**src/rtl/layer_compositor.sv**
```systemverilog
// layer_compositor: two-layer line compositor with horizontal scaling and border window.
// Latency: pixel_req in cycle n -> pix_idx/pix_valid in cycle n+2, one pixel per cycle.
// Backpressure: none; pixel_req gaps hold the counters and produce pix_valid gaps.
//
// Ports:
//   clk, rst                      pixel clock, asynchronous active-high reset
//   start_of_line, pixel_req      video timing (line start pulse, per-pixel request)
//   regs_addr/wrdata/write/rddata register access; read data is combinational
//   linebuf_rdidx                 shared read index for both layer line buffers
//   layer1_rddata, layer2_rddata  line buffer data, one cycle after linebuf_rdidx
//   pix_idx, pix_valid            composited palette index and its strobe
module layer_compositor (
  input  logic       clk,
  input  logic       rst,
  input  logic       start_of_line,
  input  logic       pixel_req,
  input  logic [2:0] regs_addr,
  input  logic [7:0] regs_wrdata,
  input  logic       regs_write,
  output logic [7:0] regs_rddata,
  output logic [9:0] linebuf_rdidx,
  input  logic [7:0] layer1_rddata,
  input  logic [7:0] layer2_rddata,
  output logic [7:0] pix_idx,
  output logic       pix_valid
);

  // Accumulator ceiling: integer part 639, fraction 0.
  localparam logic [16:0] ACC_MAX = {10'd639, 7'd0};

  logic [1:0]  ctrl_en;
  logic [7:0]  hscale;
  logic [7:0]  border;
  logic [7:0]  hstart;
  logic [7:0]  hstop;

  logic [9:0]  x_cnt;
  logic [16:0] acc;
  logic [9:0]  x_cur;
  logic [16:0] acc_cur;
  logic        active;
  logic [17:0] acc_sum;
  logic [16:0] acc_nxt;

  logic        vld1;
  logic        act1;
  logic [1:0]  en1;
  logic [7:0]  sel_pix;

  // Register file
  always_ff @(posedge clk or posedge rst) begin
    if (rst) begin
      ctrl_en <= 2'b11;
      hscale  <= 8'h80;
      border  <= 8'h00;
      hstart  <= 8'h00;
      hstop   <= 8'hA0;
    end else if (regs_write) begin
      case (regs_addr)
        3'd0:    ctrl_en <= regs_wrdata[1:0];
        3'd1:    hscale  <= regs_wrdata;
        3'd2:    border  <= regs_wrdata;
        3'd3:    hstart  <= regs_wrdata;
        3'd4:    hstop   <= regs_wrdata;
        default: ;
      endcase
    end
  end

  always_comb begin
    regs_rddata = 8'h00;
    case (regs_addr)
      3'd0:    regs_rddata = {6'd0, ctrl_en};
      3'd1:    regs_rddata = hscale;
      3'd2:    regs_rddata = border;
      3'd3:    regs_rddata = hstart;
      3'd4:    regs_rddata = hstop;
      default: regs_rddata = 8'h00;
    endcase
  end

  // A start_of_line coinciding with pixel_req makes this pixel see a fresh line.
  assign x_cur   = start_of_line ? 10'd0 : x_cnt;
  assign acc_cur = start_of_line ? 17'd0 : acc;

  // An empty window (hstop <= hstart) falls out of this compare naturally.
  assign active = (x_cur >= {hstart, 2'b00}) && (x_cur < {hstop, 2'b00});

  assign acc_sum = {1'b0, acc_cur} + {10'd0, hscale};
  assign acc_nxt = (acc_sum > {1'b0, ACC_MAX}) ? ACC_MAX : acc_sum[16:0];

  assign linebuf_rdidx = acc_cur[16:7];

  always_ff @(posedge clk or posedge rst) begin
    if (rst) begin
      x_cnt <= 10'd0;
      acc   <= 17'd0;
    end else if (pixel_req) begin
      x_cnt <= (x_cur == 10'd1023) ? x_cur : x_cur + 10'd1;
      acc   <= active ? acc_nxt : acc_cur;
    end else if (start_of_line) begin
      x_cnt <= 10'd0;
      acc   <= 17'd0;
    end
  end

  // Stage 1: flags travel alongside the line buffer read so that register
  // writes after the request do not affect a pixel already in flight.
  always_ff @(posedge clk or posedge rst) begin
    if (rst) begin
      vld1 <= 1'b0;
      act1 <= 1'b0;
      en1  <= 2'b00;
    end else begin
      vld1 <= pixel_req;
      act1 <= active;
      en1  <= ctrl_en;
    end
  end

  always_comb begin
    sel_pix = 8'h00;
    if (!act1)
      sel_pix = border;
    else if (en1[1] && (layer2_rddata != 8'h00))
      sel_pix = layer2_rddata;
    else if (en1[0] && (layer1_rddata != 8'h00))
      sel_pix = layer1_rddata;
  end

  // Stage 2: output registers; pix_idx holds its last value between pixels.
  always_ff @(posedge clk or posedge rst) begin
    if (rst) begin
      pix_valid <= 1'b0;
      pix_idx   <= 8'h00;
    end else begin
      pix_valid <= vld1;
      if (vld1)
        pix_idx <= sel_pix;
    end
  end

endmodule

```
**config.mk**
```make
export PLATFORM = asap7
export DESIGN_NAME = layer_compositor
export DESIGN_NICKNAME = d
export VERILOG_FILES = /design/src/rtl/layer_compositor.sv
export SDC_FILE = /design/constraint.sdc
export NUM_CORES = 1
export LEC_CHECK = 0
export BUFFER_PORTS_ARGS = -buffer_cell BUFx2_ASAP7_75t_R
export CAP_MARGIN = 10
export CORE_MARGIN = 1
export CORE_UTILIZATION = 65
export CORNER = BC
export DETAILED_ROUTE_END_ITERATION = 8
export PLACE_DENSITY = 0.95
export SYNTH_ARGS = -nofsm -noshare
export SYNTH_HDL_FRONTEND = slang
export SYNTH_SLANG_ARGS = --single-unit
```
**constraint.sdc**
```tcl
# times in ps, capacitances in fF
create_clock -name clk -period 740 [get_ports clk]
set_input_delay 111 -clock clk [delete_from_list [all_inputs] [get_ports clk]]
set_output_delay 111 -clock clk [all_outputs]
set_load 2 [all_outputs]
```
**asap7_excerpts/config.mk**
```make
# From asap7/config.mk (excerpt)
# A value set with ?= is a default, which the design's own settings replace.
export DONT_USE_CELLS          = *x1p*_ASAP7* *xp*_ASAP7*
export DONT_USE_CELLS          += SDF* ICG*
export IO_PLACER_H             ?= M4
export IO_PLACER_V             ?= M5
export PLACE_DENSITY ?= 0.60
export MIN_ROUTING_LAYER       ?= M2
export MIN_CLK_ROUTING_LAYER   ?= M4
export MAX_ROUTING_LAYER       ?= M7
```
**asap7_excerpts/tech.lef**
```lef
# From asap7/lef/asap7_tech_1x_201209.lef (excerpt)
LAYER M2
  TYPE ROUTING ;
  DIRECTION HORIZONTAL ;
  WIDTH 0.018 ;
  PITCH 0.045 0.036 ;
END M2
LAYER M3
  TYPE ROUTING ;
  DIRECTION VERTICAL ;
  PITCH 0.036 ;
  WIDTH 0.018 ;
END M3
LAYER M4
  TYPE ROUTING ;
  DIRECTION HORIZONTAL ;
  PITCH 0.048 ;
  WIDTH 0.024 ;
END M4
LAYER M5
  TYPE ROUTING ;
  DIRECTION VERTICAL ;
  PITCH 0.048 ;
  WIDTH 0.024 ;
END M5
LAYER M6
  TYPE ROUTING ;
  DIRECTION HORIZONTAL ;
  PITCH 0.064 ;
  WIDTH 0.032 ;
END M6
LAYER M7
  TYPE ROUTING ;
  DIRECTION VERTICAL ;
  PITCH 0.064 ;
  WIDTH 0.032 ;
  TYPE ROUTING ;
  DIRECTION VERTICAL ;
END M7
# From asap7/lef/asap7sc7p5t_28_R_1x_220121a.lef (excerpt)
SITE asap7sc7p5t
  CLASS CORE ;
  SIZE 0.054 BY 0.270 ;
END asap7sc7p5t
```
**asap7_excerpts/setRC.tcl**
```tcl
# From asap7/setRC.tcl (excerpt)
# Resistance in kohm and capacitance in fF, per um of wire. Final timing uses extracted values instead.
set_layer_rc -layer M2 -resistance 4.62311E-02 -capacitance 1.84542E-01
set_layer_rc -layer M3 -resistance 3.63251E-02 -capacitance 1.53955E-01
set_layer_rc -layer M4 -resistance 2.03083E-02 -capacitance 1.89434E-01
set_layer_rc -layer M5 -resistance 1.93005E-02 -capacitance 1.71593E-01
set_layer_rc -layer M6 -resistance 1.18619E-02 -capacitance 1.76146E-01
set_layer_rc -layer M7 -resistance 1.25311E-02 -capacitance 1.47030E-01
set_wire_rc -signal -resistance 3.23151E-02 -capacitance 1.73323E-01
set_wire_rc -clock -resistance 5.13971E-02 -capacitance 1.44549E-01
```
**asap7_excerpts/cells.lib**
```liberty
/* Parts of the Liberty data used for synthesis and timing (excerpt, values as in the source). It
   holds, for a selection of cell families, the type with the most total area after synthesis of the
   first run. Some cells of the worst setup path after synthesis of the first run are included.
   Delay tables are given for some arcs of that path, cut to the rows and columns near its slews and
   loads. Of an arc's conditions, only those that set its delay on the path are kept. The other
   tables are samples, cut to their first index points. Units and nominal conditions, the same in
   each file, are given once. Other cells, attributes and tables are omitted. */
/* asap7/lib/NLDM/asap7sc7p5t_INVBUF_RVT_FF_nldm_220122.lib.gz */
library (asap7sc7p5t_INVBUF_RVT_FF_nldm_211120) {
  delay_model : table_lookup;
  capacitive_load_unit (1,ff);
  leakage_power_unit : "1pW";
  time_unit : "1ps";
  voltage_unit : "1V";
  input_threshold_pct_fall : 50;
  input_threshold_pct_rise : 50;
  nom_temperature : 0;
  nom_voltage : 0.77;
  output_threshold_pct_fall : 50;
  output_threshold_pct_rise : 50;
  slew_lower_threshold_pct_fall : 10;
  slew_lower_threshold_pct_rise : 10;
  slew_upper_threshold_pct_fall : 90;
  slew_upper_threshold_pct_rise : 90;
  operating_conditions (PVT_0P77V_0C) {
    process : 1;
    temperature : 0;
    voltage : 0.77;
  }
  lu_table_template (delay_template_7x7_x1) {
    variable_1 : input_net_transition;
    variable_2 : total_output_net_capacitance;
  }
  cell (BUFx3_ASAP7_75t_R) {
    area : 0.08748;
    pin (Y) {
      direction : output;
      function : "A";
      timing () {
        related_pin : "A";
        timing_sense : positive_unate;
        timing_type : combinational;
        cell_fall (delay_template_7x7_x1) {
          index_1 ("20, 40");
          index_2 ("2.88, 5.76, 11.52");
          values ( \
            "18.4813, 21.196, 26.0084", \
            "23.1935, 26.0286, 30.9357" \
          );
        }
      }
    }
    pin (A) {
      direction : input;
      capacitance : 0.693513;
    }
  }
  cell (INVx1_ASAP7_75t_R) {
    area : 0.04374;
    leakage_power () {
      value : 32.6162;
    }
    pin (Y) {
      direction : output;
      function : "!A";
      timing () {
        related_pin : "A";
        timing_sense : negative_unate;
        timing_type : combinational;
        cell_rise (delay_template_7x7_x1) {
          index_1 ("5, 10, 20");
          index_2 ("1.44, 2.88, 5.76");
          values ( \
            "7.10554, 10.9386, 18.4988", \
            "8.77241, 12.5882, 20.1878", \
            "11.5546, 16.0743, 23.6779" \
          );
        }
      }
    }
    pin (A) {
      direction : input;
      capacitance : 0.683716;
    }
  }
}
/* asap7/lib/NLDM/asap7sc7p5t_OA_RVT_FF_nldm_211120.lib.gz */
library (asap7sc7p5t_OA_RVT_FF_nldm_211120) {
  power_lut_template (power_template_7x7_x1) {
    variable_1 : input_transition_time;
    variable_2 : total_output_net_capacitance;
  }
  cell (OA21x2_ASAP7_75t_R) {
    area : 0.10206;
    leakage_power () {
      value : 118.393;
    }
    pin (Y) {
      direction : output;
      function : "(A1 * B) + (A2 * B)";
      internal_power () {
        related_pin : "B";
        when : "(!A1 * A2)";
        rise_power (power_template_7x7_x1) {
          index_1 ("5, 10, 20");
          index_2 ("1.44, 2.88");
          values ( \
            "0.2211, 0.231332", \
            "0.215092, 0.224645", \
            "0.210249, 0.217085" \
          );
        }
      }
    }
    pin (A1) {
      direction : input;
      capacitance : 0.618357;
    }
    pin (A2) {
      direction : input;
      capacitance : 0.64849;
    }
    pin (B) {
      direction : input;
      capacitance : 0.636321;
    }
  }
}
/* asap7/lib/NLDM/asap7sc7p5t_SIMPLE_RVT_FF_nldm_211120.lib.gz */
library (asap7sc7p5t_SIMPLE_RVT_FF_nldm_250407) {
  lu_table_template (delay_template_7x7) {
    variable_1 : input_net_transition;
    variable_2 : total_output_net_capacitance;
  }
  cell (FAx1_ASAP7_75t_R) {
    area : 0.20412;
    pin (CON) {
      direction : output;
      function : "(!A * !B) + (!A * !CI) + (!B * !CI)";
      timing () {
        related_pin : "B";
        timing_sense : negative_unate;
        timing_type : combinational;
        when : "(A * !CI)";
        cell_fall (delay_template_7x7) {
          index_1 ("10, 20");
          index_2 ("0.72, 1.44");
          values ( \
            "13.5649, 16.6264", \
            "16.4631, 19.5495" \
          );
        }
      }
    }
    pin (SN) {
      direction : output;
      function : "(A * B * !CI) + (A * !B * CI) + (!A * B * CI) + (!A * !B * !CI)";
    }
    pin (A) {
      direction : input;
      capacitance : 2.04328;
    }
    pin (B) {
      direction : input;
      capacitance : 2.24198;
    }
    pin (CI) {
      direction : input;
      capacitance : 1.65129;
    }
  }
  cell (NAND2x1_ASAP7_75t_R) {
    area : 0.08748;
    cell_leakage_power : 73.0228;
    leakage_power () {
      value : 73.0228;
    }
    pin (Y) {
      direction : output;
      function : "(!A) + (!B)";
    }
    pin (A) {
      direction : input;
      capacitance : 1.07898;
    }
    pin (B) {
      direction : input;
      capacitance : 1.08055;
    }
  }
  cell (OR3x1_ASAP7_75t_R) {
    area : 0.08748;
    cell_leakage_power : 72.8067;
    leakage_power () {
      value : 72.8067;
    }
    pin (Y) {
      direction : output;
      function : "(A) + (B) + (C)";
    }
    pin (A) {
      direction : input;
      capacitance : 0.653695;
    }
    pin (B) {
      direction : input;
      capacitance : 0.613187;
    }
    pin (C) {
      direction : input;
      capacitance : 0.646268;
    }
  }
  cell (OR5x1_ASAP7_75t_R) {
    area : 0.11664;
    pin (Y) {
      direction : output;
      function : "(A) + (B) + (C) + (D) + (E)";
      timing () {
        related_pin : "D";
        timing_sense : positive_unate;
        timing_type : combinational;
        cell_fall (delay_template_7x7) {
          index_1 ("5, 10, 20");
          index_2 ("0.72, 1.44");
          values ( \
            "31.0154, 34.1902", \
            "31.9488, 35.1254", \
            "33.6021, 36.7786" \
          );
        }
      }
    }
    pin (A) {
      direction : input;
      capacitance : 0.56734;
    }
    pin (B) {
      direction : input;
      capacitance : 0.522478;
    }
    pin (C) {
      direction : input;
      capacitance : 0.520474;
    }
    pin (D) {
      direction : input;
      capacitance : 0.52088;
    }
    pin (E) {
      direction : input;
      capacitance : 0.561649;
    }
  }
}
/* asap7/lib/NLDM/asap7sc7p5t_SEQ_RVT_FF_nldm_220123.lib */
library (asap7sc7p5t_SEQ_RVT_FF_nldm_220123) {
  power_lut_template (passive_power_template_7x1) {
    variable_1 : input_transition_time;
  }
  cell (DFFASRHQNx1_ASAP7_75t_R) {
    area : 0.37908;
    leakage_power () {
      value : 190.671;
    }
    pin (QN) {
      direction : output;
      function : "IQN";
    }
    pin (CLK) {
      direction : input;
      capacitance : 0.503152;
      internal_power () {
        when : "(!D * !RESETN * !SETN * !QN)";
        rise_power (passive_power_template_7x1) {
          index_1 ("5, 10");
          values ( \
            "0.3345, 0.32966" \
          );
        }
      }
    }
    pin (D) {
      direction : input;
      capacitance : 0.623429;
    }
    pin (RESETN) {
      direction : input;
      capacitance : 0.802909;
    }
    pin (SETN) {
      direction : input;
      capacitance : 1.16446;
    }
    ff (IQN,IQNN) {
      clear : "!SETN";
      clocked_on : "CLK";
      next_state : "!D";
      preset : "!RESETN";
    }
  }
}
```
# Word level (Yosys, flattened, before mapping)
# Cells that the tools add are included.
[totals]
ff_bits = 74
out_inout_bits = 27
[op_classes]
n_addsub = 2
order_cmp = 3
n_eq_ne = 5
n_mux = 11
reduce_logical = 11
[op_table]
columns = ["cell", "count"]
rows = [
  ["$mux W17", 4],
  ["$pmux W8 S5", 1],
  ["$mux W10", 3],
  ["$mux W8", 3],
  ["$add A17 B8 Y18", 1],
  ["$gt A18 B17 Y1 const B", 1],
  ["$reduce_bool A8 Y1", 2],
  ["$add A10 B1 Y10 const B", 1],
  ["$eq A10 B10 Y1 const B", 1],
  ["$ge A10 B10 Y1", 1],
  ["$lt A10 B10 Y1", 1],
  ["$reduce_and A2 Y1", 5],
  ["$eq A3 B2 Y1 const B", 2],
  ["$eq A3 B1 Y1 const B", 1],
  ["$eq A3 B3 Y1 const B", 1],
  ["$logic_and A1 B1 Y1", 3],
  ["$logic_not A3 Y1", 1],
]

# Longest topological paths before layout
# Gate-level depths: netlist of the first run.
[depth]
ltp_word = 6
mapped_depth = 21

# Worst setup path after synthesis of the first run
# OpenSTA, ideal clock, no wires.
[synth_path]
path_kind = "in2reg"
start = "input port start_of_line"
end = "register acc[10]"
setup_ps = 14.6
t_arrival_ps = 541.3
setup_slack_ps = 184.1
stages = 21
n_path_buf = 8
path_cell_list = "BUFx6f -> BUFx2 -> BUFx2 -> BUFx2 -> BUFx2 -> OR3x1 -> INVx1 -> FAx1 -> BUFx3 -> OR4x1 -> INVx1 -> OA33x2 -> AOI211x1 -> BUFx6f -> OR5x1 -> OA21x2 -> OR5x1 -> AO22x2 -> BUFx6f -> NOR2x2 -> OR2x2"
[synth_between]
elab_chain_cells = 6
[synth_lines]
columns = ["item", "line_no", "rtl"]
rows = [
  ["start: declaration", "15", "input logic start_of_line,"],
  ["$mux W17", "-", ""],
  ["$add A17 B8 Y18", "89", "assign acc_sum = {1'b0, acc_cur} + {10'd0, hscale};"],
  ["$gt A18 B17 Y1", "90", "assign acc_nxt = (acc_sum > {1'b0, ACC_MAX}) ? ACC_MAX : acc_sum[16:0];"],
  ["$mux W17", "90", ""],
  ["$mux W17", "100", "acc <= active ? acc_nxt : acc_cur;"],
  ["$mux W17 *", "98", "end else if (pixel_req) begin"],
  ["end signal: assignment", "100", ""],
  ["end: declaration", "38", "logic [16:0] acc;"],
]
# Every way passes the cells marked *; elsewhere a longest branch is shown, timed or not.
# A chain may end at the register's enable or synchronous reset.

# Final worst setup path of the first run
# Ends and elaborated chain as after synthesis.

# Cells and area after synthesis of the first run, for the excerpt's cell types
[synth_cells_by_type]
columns = ["cell_type", "count", "area_um2"]
rows = [
  ["DFFASRHQNx1", 74, 28.052],
  ["OA21x2", 55, 5.613],
  ["NAND2x1", 49, 4.287],
  ["INVx1", 71, 3.106],
  ["OR3x1", 35, 3.062],
  ["OR5x1", 9, 1.050],
  ["BUFx3", 3, 0.262],
  ["FAx1", 1, 0.204],
  ["other types (41)", 273, 31.712],
  ["all cells", 570, 77.347],
]

# Cell delays on the worst setup path before layout of the first run
# OpenSTA, ideal clock, no wires.
[synth_path_start]
path_kind = "in2reg"
input_arrival_ps = 111.0
[synth_path_arcs]
columns = ["cell_type", "pins", "edges", "in_slew_ps", "load_fF", "arc_delay_ps", "t_out_ps"]
rows = [
  ["BUFx6f", "A to Y", "fall to fall", 0.0, 9.18, 13.2, 124.2],
  ["BUFx2", "A to Y", "fall to fall", 11.2, 7.03, 22.9, 147.1],
  ["BUFx2", "A to Y", "fall to fall", 20.3, 8.38, 27.4, 174.5],
  ["BUFx2", "A to Y", "fall to fall", 23.7, 8.35, 28.2, 202.7],
  ["BUFx2", "A to Y", "fall to fall", 23.8, 6.97, 26.6, 229.3],
  ["OR3x1", "C to Y", "fall to fall", 20.5, 0.68, 22.3, 251.6],
  ["INVx1", "A to Y", "fall to rise", 8.9, 2.24, 10.5, 262.1],
  ["FAx1", "B to CON", "rise to fall", 15.5, 0.69, 15.1, 277.1],
  ["BUFx3", "A to Y", "fall to fall", 21.6, 5.33, 21.2, 298.3],
  ["OR4x1", "D to Y", "fall to fall", 12.4, 0.68, 26.5, 324.8],
  ["INVx1", "A to Y", "fall to rise", 9.7, 2.04, 10.3, 335.1],
  ["OA33x2", "B1 to Y", "rise to rise", 14.6, 2.48, 24.2, 359.3],
  ["AOI211x1", "A2 to Y", "rise to fall", 12.5, 1.94, 18.8, 378.1],
  ["BUFx6f", "A to Y", "fall to fall", 27.5, 7.59, 20.7, 398.8],
  ["OR5x1", "E to Y", "fall to fall", 10.5, 0.63, 32.0, 430.8],
  ["OA21x2", "B to Y", "fall to fall", 11.1, 0.52, 13.2, 444.0],
  ["OR5x1", "D to Y", "fall to fall", 5.9, 0.62, 30.7, 474.7],
  ["AO22x2", "A2 to Y", "fall to fall", 10.8, 1.33, 19.8, 494.5],
  ["BUFx6f", "A to Y", "fall to fall", 8.1, 8.80, 15.8, 510.3],
  ["NOR2x2", "B to Y", "fall to rise", 10.9, 5.19, 12.9, 523.2],
  ["OR2x2", "A to Y", "rise to rise", 23.2, 0.62, 18.1, 541.3],
]
[synth_capture]
t_arrival_ps = 541.3
t_required_ps = 725.4
setup_slack_ps = 184.1

==> reports/metrics.csv, run 1 <==
stage,metric,value,unit
global_route,grt_overflow_total,0,
finish,multi_input_area,42.5,um^2
power_and_ir_drop,finalPower,386,uW
timing,min_period_over_period,0.629,
floorplanning,die_h,12.9,um
floorplanning,ios,59,
place,portBuffers,58,
setup_path,arrival,499,ps
logic_synthesis,synthFlopType,DFFASRHQNx1,
timing,period_needed,466,ps
logic_synthesis,ys_top_cells_by_area,"DFFASRHQNx1 (36%), OA21x2 (7.3%), NAND2x1 (5.5%)",
floorplanning,rows,40,
detailed_routing,ant_nets,0,
cts,cts.reportedPaths.clkPinSlew,19,ps
global_route,grt_max_degree,53,
detailed_routing,drt-m2-wl,507,um
setup_path,worstPathCellList,BUFx2 > BUFx3 > INVx4 > AND5x1 > OA33x2 > AOI211x1 > OR3x1 > AO22x1 > OR5x1 > AO22x2 > NOR2x2 > OR2x2,
cts,cts_root_buffer,BUFx4,
global_route,grtUsageTotal,0.118,
floorplanning,dieWidth,12.9,um
detailed_routing,finalWirelength,1.59,mm
logic_synthesis,ys_types,49,
timing,rsz0062_at_grt,no,
floorplanning,start_util,0.660,
run_status,status,finished clean,
timing,max_freq,2150,MHz
setup_path,endpoint_kind,register,
cts,cts_tree,built,
detailed_routing,drtIter0Drc,199,
logic_synthesis,synth_cells,570,
setup_path,crit_type,in -> reg,
timing,setup_viol,0,
hold_path,hold_end,en1[0]$_DFF_PP0_,
finish,layout.nets,705,
finish,antenna_cells,0,
setup_path,crit_path_start_kind,primary input,
setup_path,path_delay_family,simple AND/OR/NAND/NOR gates,
cts,cts_sinks,74,
finish,drive_gt1_frac,0.331,
timing,finClkSkew,3.56,ps
logic_synthesis,synth_top_area_cell,DFFASRHQNx1,
cts,postCtsSetupBuffers,0,
cts,htreeDepth,3,
logic_synthesis,ys_seq_area_frac,0.363,
cts,cts_buffer_depth,2,
finish,ff_latch_area,28.1,um^2
logic_synthesis,yosysMostFrequentCell,DFFASRHQNx1,
cts,worstSkewPairLatency,48,ps
job,cap_violations,0,
setup_path,reg2regPathDepth,13,
detailed_routing,wl_per_cell,2.10,um
setup_path,r2r-start,hscale[0]$_DFFE_PP0P_,
hold_path,min_path_cells,1,
detailed_routing,drt_first_pass_iters,4,
finish,area_delta_synth_final,10.7,%
logic_synthesis,synth_common_cells,"DFFASRHQNx1 (74), INVx1 (71), OA21x2 (55)",
logic_synthesis,synth.avg_cell_area,0.136,um^2
timing,relSlewSlack,0.582,
cts,postCtsHoldBufs,0,
logic_synthesis,syn_area,77.3,um^2
timing,tightest_slew,134,ps
detailed_routing,wl_m4,213,um
global_route,grt_pass1_wl,2.56,mm
logic_synthesis,synth_top_area_frac,0.363,
setup_path,cp.required,773,ps
floorplanning,coreArea,117,um^2
hold_path,min_path_type,reg -> reg,
cts,post_cts_resize_count,0,
detailed_routing,vias,5811,
detailed_routing,drc,0,
setup_path,path_buf_inv,3,
setup_path,slowest_stage,AOI211x1,
place,dpl.hpwl,1.19,mm
setup_path,cp_slowest_stage_delay,48,ps
logic_synthesis,ys_warn_count,1,
setup_path,r2r_end,acc[10]$_DFF_PP0_,
global_route,first_global_vias,5379,
floorplanning,die_area,167,um^2
power_and_ir_drop,powerDensity,4510,nW/um^2
timing,maxSlewViolCount,0,
setup_path,r2r_slack,294,ps
detailed_routing,dr_wl_m3,813,um
hold_path,holdCritStartpoint,ctrl_en[0]$_DFFE_PP1P_,
power_and_ir_drop,leakage,0.0439,uW
cts,numCtsBuffers,9,
place,gp_congestion,0.567,
logic_synthesis,yosys_register_bits,74,
logic_synthesis,ys_async_sr_fraction,1.00,
timing,fin_setup_tns,0,ps
timing,hold_viol_final,0,
detailed_routing,vias_per_cell,7.68,
power_and_ir_drop,peakVddDrop,3.09,mV
finish,fillers,534,
setup_path,cp_max_fo,52,
==> stage by stage <==
step,utilization,hold WS (ps),area (um^2),cells,worst slack (ps)
detailed placement,0.715,40.7,83.8,741,239
global placement,0.715,38.9,83.8,741,245
global route,0.731,42.0,85.6,757,271
finish,0.731,40.8,85.6,757,274
CTS,0.731,40.9,85.6,757,288
floorplan,-,35.8,80.5,643,184
==> how the worst max path moves through the flow <==
stage | start | slack [ps] | depth (start not counted) | endpoint
after detailed placement | start_of_line | 239 | 12 | acc[10]$_DFF_PP0_
after global placement | start_of_line | 245 | 12 | acc[10]$_DFF_PP0_
after CTS | start_of_line | 288 | 12 | acc[10]$_DFF_PP0_
after floorplan | start_of_line | 184 | 21 | acc[10]$_DFF_PP0_
after global routing | start_of_line | 271 | 12 | acc[10]$_DFF_PP0_
final | start_of_line | 274 | 12 | acc[10]$_DFF_PP0_
==> area by class of cell <==
type / instances / share of cell area
inverter: 73 / 0.0381
timing repair buffer: 60 / 0.0514
sequential: 74 / 0.328
tap: 80 / 0.0272
multi-input combinational: 380 / 0.496
tie: 74 / 0.0378
clock buffer: 12 / 0.0170
clock inverter: 4 / 0.00443
==> report_power, final <==
part	total (uW)	leakage [uW]	switching, uW	internal [uW]
Clock	111	0.00148	57.9	52.8
Combinational	106	0.0339	50.0	55.9
Sequential	169	0.00849	29.0	140
Total	386	0.0439	137	249
==> flip-flops by register name, indices dropped and copies added (netlist names), 2 cells and up <==
name,count
hstop,8
border,8
ctrl_en,2
hstart,8
pix_idx,8
x_cnt,10
en1,2
acc,17
hscale,8
==> metal layers <==
metal  track usage  vias up  share of wire
M3           0.244      491           0.51
M4          0.0253       72           0.13
M7               0        -              0
M5          0.0363        0          0.034
M6               0        0              0
M2           0.273     3139           0.32
M1               -     2109              -
==> logic make-up (layout without fill, tap and decap cells) <==
group	after synthesis	after routing	synth area share
xor+xnor	24	24	0.0500
simple gates	191	191	0.234
buf+inv	115	149	0.0871
fa+ha+maj	2	2	0.00434
compound gates	163	163	0.262
other cells	1	74	0.000566
flops	74	74	0.363
==> cells in the final DEF (no fill, tap or decap), types with 3 or more instances in the layout <==
| cell type | n |
|---|---|
| AND4x1 | 10 |
| INVx5 | 3 |
| XOR2x2 | 4 |
| OA222x2 | 6 |
| AOI211x1 | 12 |
| NOR3x1 | 4 |
| XNOR2x2 | 19 |
| OA211x2 | 8 |
| AND3x1 | 9 |
| AO22x1 | 8 |
| OR2x2 | 18 |
| OR4x1 | 12 |
| AO32x1 | 3 |
| NOR2x1 | 29 |
| AO221x1 | 3 |
| NAND2x1 | 49 |
| TIEHIx1 | 74 |
| INVx1 | 70 |
| AO211x2 | 3 |
| OAI22x1 | 8 |
| OR3x1 | 35 |
| OAI21x1 | 9 |
| OA22x2 | 12 |
| DFFASRHQNx1 | 74 |
| BUFx2 | 59 |
| OR5x1 | 9 |
| AND2x2 | 8 |
| BUFx4 | 9 |
| OA21x2 | 55 |
| AOI21x1 | 3 |
| AO21x1 | 24 |
(Power assumes the default switching activity.)
==> run 2, diff against run 1 <==
ABC_AREA = 1   (was default)
CORE_UTILIZATION = 60   (was 65)
PLACE_DENSITY = 0.94   (was 0.95)
clock period = 477 ps   (was 740 ps; I/O delays follow)
==> reports/metrics.csv, run 2 <==
stage,metric,value,unit,change
floorplanning,coreArea,129,um^2,was 117 um^2
finish,area_delta_synth_final,13.5,%,was 10.7%
timing,rsz0062_at_grt,no,,unchanged
floorplanning,rows,42,,was 40
logic_synthesis,synth_top_area_frac,0.356,,was 0.363
detailed_routing,vias_per_cell,7.05,,was 7.68
setup_path,cpMostUsedCell,AO21x1,,
setup_path,slowest_stage,BUFx2,,was AOI211x1
timing,max_freq,2760,MHz,
finish,drive_gt1_frac,0.199,,was 0.331
power_and_ir_drop,leakage,0.0438,uW,was 0.0439 uW
cts,cts.reportedPaths.clkPinSlew,16,ps,was 19 ps
setup_path,cp.required,510,ps,was 773 ps
finish,reg_top3,"acc (17), x_cnt (10)",,unchanged
power_and_ir_drop,seq_power_share,0.385,,was 0.439
global_route,grt_max_degree,44,,was 53
floorplanning,ios,59,,unchanged
cts,cts_buffer_depth,2,,unchanged
logic_synthesis,synth_top_area_cell,DFFASRHQNx1,,unchanged
logic_synthesis,ys_async_sr_fraction,1.00,,unchanged
finish,final_area,89.4,um^2,was 85.6 um^2
hold_path,holdCritStartpoint,regs_wrdata[1],,was ctrl_en[0]$_DFFE_PP1P_
detailed_routing,drt_first_pass_iters,4,,unchanged
floorplanning,start_util,0.609,,was 0.660
power_and_ir_drop,peakVddDrop,1.90,mV,was 3.09 mV
detailed_routing,ant_nets,0,,unchanged
place,portBuffers,58,,unchanged
detailed_routing,wl_per_cell,1.91,um,was 2.10 um
logic_synthesis,synth.avg_cell_area,0.131,um^2,was 0.136 um^2
setup_path,r2r-start,hscale[0]$_DFFE_PP0P_,,unchanged
hold_path,min_path_type,in -> reg,,was reg -> reg
timing,hold_viol_final,0,,unchanged
global_route,grt_pass1_wl,2.60,mm,was 2.56 mm
logic_synthesis,synth_common_cells,"NOR2x1 (93), INVx1 (92), DFFASRHQNx1 (74)",,"was DFFASRHQNx1 (74), INVx1 (71), OA21x2 (55)"
finish,mostFrequentLayoutCells,"NOR2x1 (93), INVx1 (91), DFFASRHQNx1 (74), TIEHIx1 (74), NAND2x1 (60)",,"was DFFASRHQNx1 (74), TIEHIx1 (74), INVx1 (70)"
finish,layout.nets,767,,was 705
logic_synthesis,synth_cells,601,,was 570
global_route,grtUsageTotal,0.112,,was 0.118
logic_synthesis,yosys_register_bits,74,,unchanged
power_and_ir_drop,switching_share,0.379,,was 0.355
global_route,grt_overflow_total,0,,unchanged
power_and_ir_drop,power_frac_comb,0.346,,was 0.274
timing,tightest_slew,113,ps,was 134 ps
finish,largest-register,acc,,unchanged
cts,numCtsBuffers,9,,unchanged
logic_synthesis,ys_types,35,,was 49
setup_path,crit_type,in -> reg,,unchanged
cts,post_cts_resize_count,0,,unchanged
setup_path,startpoint,start_of_line,,unchanged
setup_path,worstPathCellList,BUFx2 > BUFx3 > NOR2x1 > OAI22x1 > AO21x1 > AO21x1 > AO21x1 > NAND2x1 > NOR2x2 > AND2x4 > INVx2 > NOR2x1 > AOI21x1,,was BUFx2 > BUFx3 > INVx4 > AND5x1 > OA33x2 > AOI211x1 > OR3x1 > AO22x1 > OR5x1 > AO22x2 > NOR2x2 > OR2x2
setup_path,cp_slowest_stage_delay,45,ps,was 48 ps
finish,final_common_cell,NOR2x1,,
finish,largest_register_ffs,17,,unchanged
global_route,first_global_vias,5418,,"was 5,379"
logic_synthesis,yosysMostFrequentCell,NOR2x1,,was DFFASRHQNx1
power_and_ir_drop,p_sw,240,uW,was 137 uW
power_and_ir_drop,p_int,393,uW,was 249 uW
cts,postCtsHoldBufs,0,,unchanged
place,placed_cell_area,87.5,um^2,was 83.8 um^2
finish,antenna_cells,0,,unchanged
setup_path,cp_max_fo,18,,was 52
place,gp_congestion,0.595,,was 0.567
logic_synthesis,ys_top_cells_by_area,"DFFASRHQNx1 (36%), NOR2x1 (10%), NAND2x1 (6.7%)",,"was DFFASRHQNx1 (36%), OA21x2 (7.3%), NAND2x1 (5.5%)"
timing,fin_setup_tns,0,ps,unchanged
timing,finClkSkew,2.45,ps,was 3.56 ps
place,dpl.hpwl,1.27,mm,was 1.19 mm
timing,maxSlewViolCount,0,,unchanged
power_and_ir_drop,powerDensity,7080,nW/um^2,was 4510 nW/um^2
job,cap_violations,0,,unchanged
detailed_routing,vias,5795,,"was 5,811"
timing,period_needed,363,ps,
setup_path,r2r_slack,159,ps,was 294 ps
setup_path,crit_path_start_kind,primary input,,unchanged
setup_path,arrival,395,ps,was 499 ps
detailed_routing,finalWirelength,1.57,mm,was 1.59 mm
cts,postCtsSetupBuffers,0,,unchanged
timing,relSlewSlack,0.646,,was 0.582
logic_synthesis,synthFlopType,DFFASRHQNx1,,unchanged
run_status,status,finished clean,,unchanged
setup_path,endpoint_kind,register,,unchanged
cts,cts_tree,built,,unchanged
floorplanning,die_area,181,um^2,was 167 um^2
timing,min_period_over_period,0.761,,
cts,cts_sinks,74,,unchanged
detailed_routing,drtIter0Drc,165,,was 199
detailed_routing,drc,0,,unchanged
timing,setup_viol,0,,unchanged
cts,worstSkewPairLatency,47,ps,was 48 ps
logic_synthesis,ys_seq_area_frac,0.356,,was 0.363
cts,htreeDepth,3,,unchanged
logic_synthesis,ys_warn_count,1,,unchanged
logic_synthesis,syn_area,78.7,um^2,was 77.3 um^2
floorplanning,die_h,13.5,um,was 12.9 um
floorplanning,dieWidth,13.5,um,was 12.9 um
power_and_ir_drop,clkPwrFrac,0.268,,was 0.287
cts,cts_root_buffer,BUFx4,,unchanged
finish,final_util,0.692,,was 0.731
run 2: changes by cell type after synthesis, moves of 17 or more:
cell / before / now
NOR2x1: 29 / 93
OA21x2: 55 / 11
OR3x1: 35 / 0
AO21x1: 24 / 54
BUFx2: 33 / 7
OAI21x1: 9 / 34
AOI21x1: 3 / 27
INVx1: 71 / 92
XOR2x2: 4 / 23
OR2x2: 18 / 0
XNOR2x2: 19 / 2
run 2: through the flow:
stage	total power (uW)	worst slack (ps)	hold slack [ps]	std cells
6_report	633	114	37.9	822
5_1_grt	654	106	35.1	822
4_1_cts	634	123	36.3	822
3_5_place_dp	465	73.8	40.5	807
3_3_place_gp	461	81.7	40.2	807
2_1_floorplan	428	144	37.1	674
run 2: final timing paths:
path	endpoint	depth (start not counted)
min in group asynchronous	pix_idx[5]$_DFFE_PP0P_	2
max in group asynchronous	hstop[0]$_DFFE_PP0P_	3
max reg2reg	acc[15]$_DFF_PP0_	13
max	acc[12]$_DFF_PP0_	13
min reg2reg	en1[1]$_DFF_PP0_	1
min	ctrl_en[1]$_DFFE_PP1P_	2
run 2: logic make-up after synthesis:
kind of cell | after synthesis | share of synthesized area
AOI/OAI and AO/OA | 163 | 0.231
adders and majority gates | 1 | 0.00259
DFF | 74 | 0.356
other | 1 | 0.000556
xor gates and xnor gates | 26 | 0.0532
and+or+nand+nor | 226 | 0.284
buffers and inverters | 110 | 0.0721
run 2: cell type report:
type,instances,area [um^2]
flip-flops and latches,74,28.1
fillers,626,39.8
clock buffers,14,1.75
clock inverters,1,0.0729
repair buffers,60,4.40
multi-input cells,416,45.0
inverters,99,4.45
well taps,84,2.45
tie cells,74,3.24
run 2: power groups by stage:
stage	combinational (uW)	clock, uW	sequential [uW]
4_1_cts	218	172	244
3_3_place_gp	213	0	248
5_1_grt	228	179	246
6_report	219	170	244
3_5_place_dp	217	0	249
2_1_floorplan	184	0	244
run 2: worst max-delay path: cells and delay by family:
kind,cells,cell delay (ps)
AO/OA/AOI/OAI,5,73
buffers and inverters,3,114
AND/OR/NAND/NOR,5,119
run 2: layer usage:
layer | track usage | routed length (um) | vias up | share of wire
M2 | 0.235 | 489 | 3137 | 0.31
M1 | - | - | 2158 | -
M6 | 0 | 0 | 0 | 0
M3 | 0.244 | 852 | 430 | 0.54
M5 | 0.0455 | 75 | 0 | 0.048
M4 | 0.0240 | 156 | 70 | 0.099
M7 | 0 | 0 | - | 0
==> run 3, diff against run 2 <==
CORE_UTILIZATION = 55   (was 60)
PLACE_DENSITY = 0.92   (was 0.94)
clock period = 295 ps   (was 477 ps; I/O delays follow)
==> reports/metrics.csv, run 3 (synthesized netlist as in run 2, its figures left out) <==
stage,metric,value,unit,change
place,gp_congestion,0.606,,was 0.595
detailed_routing,drtIter0Drc,171,,was 165
cts,cts.reportedPaths.clkPinSlew,18,ps,was 16 ps
detailed_routing,drt_first_pass_iters,4,,unchanged
cts,numCtsBuffers,9,,unchanged
finish,area_delta_synth_final,21.8,%,was 13.5%
setup_path,arrival,325,ps,was 395 ps
global_route,grt_overflow_total,0,,unchanged
global_route,grt_max_degree,37,,was 44
hold_path,min_path_type,in -> reg,,unchanged
finish,final_common_cell,NOR2x1,,unchanged
cts,postCtsHoldBufs,0,,unchanged
detailed_routing,drc,0,,unchanged
finish,antenna_cells,0,,unchanged
setup_path,cp.required,328,ps,was 510 ps
timing,relSlewSlack,0.591,,was 0.646
setup_path,startpoint,hscale[0]$_DFFE_PP0P_,,was start_of_line
cts,cts_sinks,74,,unchanged
finish,mostFrequentLayoutCells,"NOR2x1 (93), INVx1 (90), DFFASRHQNx1 (74), TIEHIx1 (74), BUFx3 (69)",,"was NOR2x1 (93), INVx1 (91), DFFASRHQNx1 (74), TIEHIx1 (74), NAND2x1 (60)"
floorplanning,rows,44,,was 42
timing,min_period_over_period,0.988,,
setup_path,cp_max_fo,7,,was 18
timing,setup_viol,0,,unchanged
power_and_ir_drop,finalPower,1060,uW,was 633 uW
timing,period_needed,292,ps,
floorplanning,die_h,14.0,um,was 13.5 um
detailed_routing,ant_nets,0,,unchanged
floorplanning,start_util,0.555,,was 0.609
finish,reg_top3,"acc (17), x_cnt (10)",,unchanged
floorplanning,ios,59,,unchanged
timing,maxSlewViolCount,0,,unchanged
global_route,grt_pass1_wl,2.74,mm,was 2.60 mm
finish,final_util,0.676,,was 0.692
place,placed_cell_area,94.0,um^2,was 87.5 um^2
power_and_ir_drop,powerDensity,11100,nW/um^2,was 7080 nW/um^2
finish,final_area,95.9,um^2,was 89.4 um^2
place,dpl.hpwl,1.37,mm,was 1.27 mm
global_route,grtUsageTotal,0.110,,was 0.112
run_status,status,finished clean,,unchanged
timing,finClkSkew,3.19,ps,was 2.45 ps
detailed_routing,vias_per_cell,6.79,,was 7.05
cts,worstSkewPairLatency,48,ps,was 47 ps
setup_path,endpoint_kind,register,,unchanged
floorplanning,coreArea,142,um^2,was 129 um^2
timing,max_freq,3430,MHz,
job,cap_violations,0,,unchanged
detailed_routing,vias,6096,,"was 5,795"
detailed_routing,finalWirelength,1.70,mm,was 1.57 mm
timing,rsz0062_at_grt,yes,,was no
place,portBuffers,58,,unchanged
finish,layout.nets,838,,was 767
global_route,first_global_vias,5866,,"was 5,418"
setup_path,r2r-start,hscale[0]$_DFFE_PP0P_,,unchanged
timing,hold_viol_final,0,,unchanged
detailed_routing,wl_per_cell,1.89,um,was 1.91 um
finish,largest_register_ffs,17,,unchanged
finish,largest-register,acc,,unchanged
floorplanning,die_area,195,um^2,was 181 um^2
floorplanning,dieWidth,14.0,um,was 13.5 um
setup_path,crit_type,reg -> reg,,was in -> reg
hold_path,holdCritStartpoint,regs_wrdata[1],,unchanged
timing,tightest_slew,131,ps,was 113 ps
cts,cts_tree,built,,unchanged
cts,cts_buffer_depth,2,,unchanged
cts,htreeDepth,3,,unchanged
cts,cts_root_buffer,BUFx4,,unchanged
power_and_ir_drop,peakVddDrop,3.92,mV,was 1.90 mV
power_and_ir_drop,leakage,0.0513,uW,was 0.0438 uW
finish,drive_gt1_frac,0.272,,was 0.199
setup_path,crit_path_start_kind,register,,was primary input
## run 3: worst paths after layout
kind	end	slack, ps	depth (start not counted)
max	acc[13]$_DFF_PP0_	3	14
min	ctrl_en[1]$_DFFE_PP1P_	9	2
max reg2reg	acc[13]$_DFF_PP0_	3	14
min reg2reg	pix_idx[3]$_DFFE_PP0P_	41	1
max in group asynchronous	hstart[3]$_DFFE_PP0P_	190	3
min in group asynchronous	acc[7]$_DFF_PP0_	22	2
## run 3: routing by layer
layer,GRT usage,vias to the layer above,routed length [um]
M3,0.246,414,930
M6,0,0,0
M1,-,2301,-
M5,0.0452,0,80
M7,0,-,0
M4,0.0212,71,167
M2,0.222,3310,519
## run 3: per-stage QoR
stage,instances,setup WS (ps),setup TNS [ps],hold WS [ps]
after global placement,881,-19.4,-289,39.8
after global routing,898,-6.96,-85.3,6.27
after CTS,897,3.57,0,8.09
final,898,3.48,0,8.68
after detailed placement,881,-26.3,-400,40.4
after floorplan,674,-8.89,-121,34.3
## run 3: cell type report
class / instances / area, um^2
Fill cell: 662 / 45.9
Multi-Input combinational cell: 416 / 45.0
Sequential cell: 74 / 28.1
Timing Repair Buffer: 131 / 10.8
Inverter: 99 / 4.46
Tie cell: 74 / 3.24
Tap cell: 88 / 2.57
Clock buffer: 13 / 1.52
Clock inverter: 3 / 0.262
## run 3: timing repair
item                       4_1_cts  5_1_grt
setup endpoints to repair        0       16
resized for setup                0        0
setup buffers                    0        1
## run 3: power by group
| part | switching [uW] | internal (uW) |
|---|---|---|
| logic | 223 | 177 |
| clock network | 141 | 129 |
| registers | 48.0 | 345 |
## run 3: worst max-delay path, cell delays in order, from the launching register on
cell	delay (ps)
DFFASRHQNx1	58
NOR3x2	15
FAx1	25
INVx1	12
NAND3x1	14
AOI21x1	21
NAND2x2	15
AOI21x1	10
XOR2x2	31
INVx2	8
NOR2x1	9
NAND2x1	7
NOR2x1	9
AOI21x1	24
AOI21x1	15
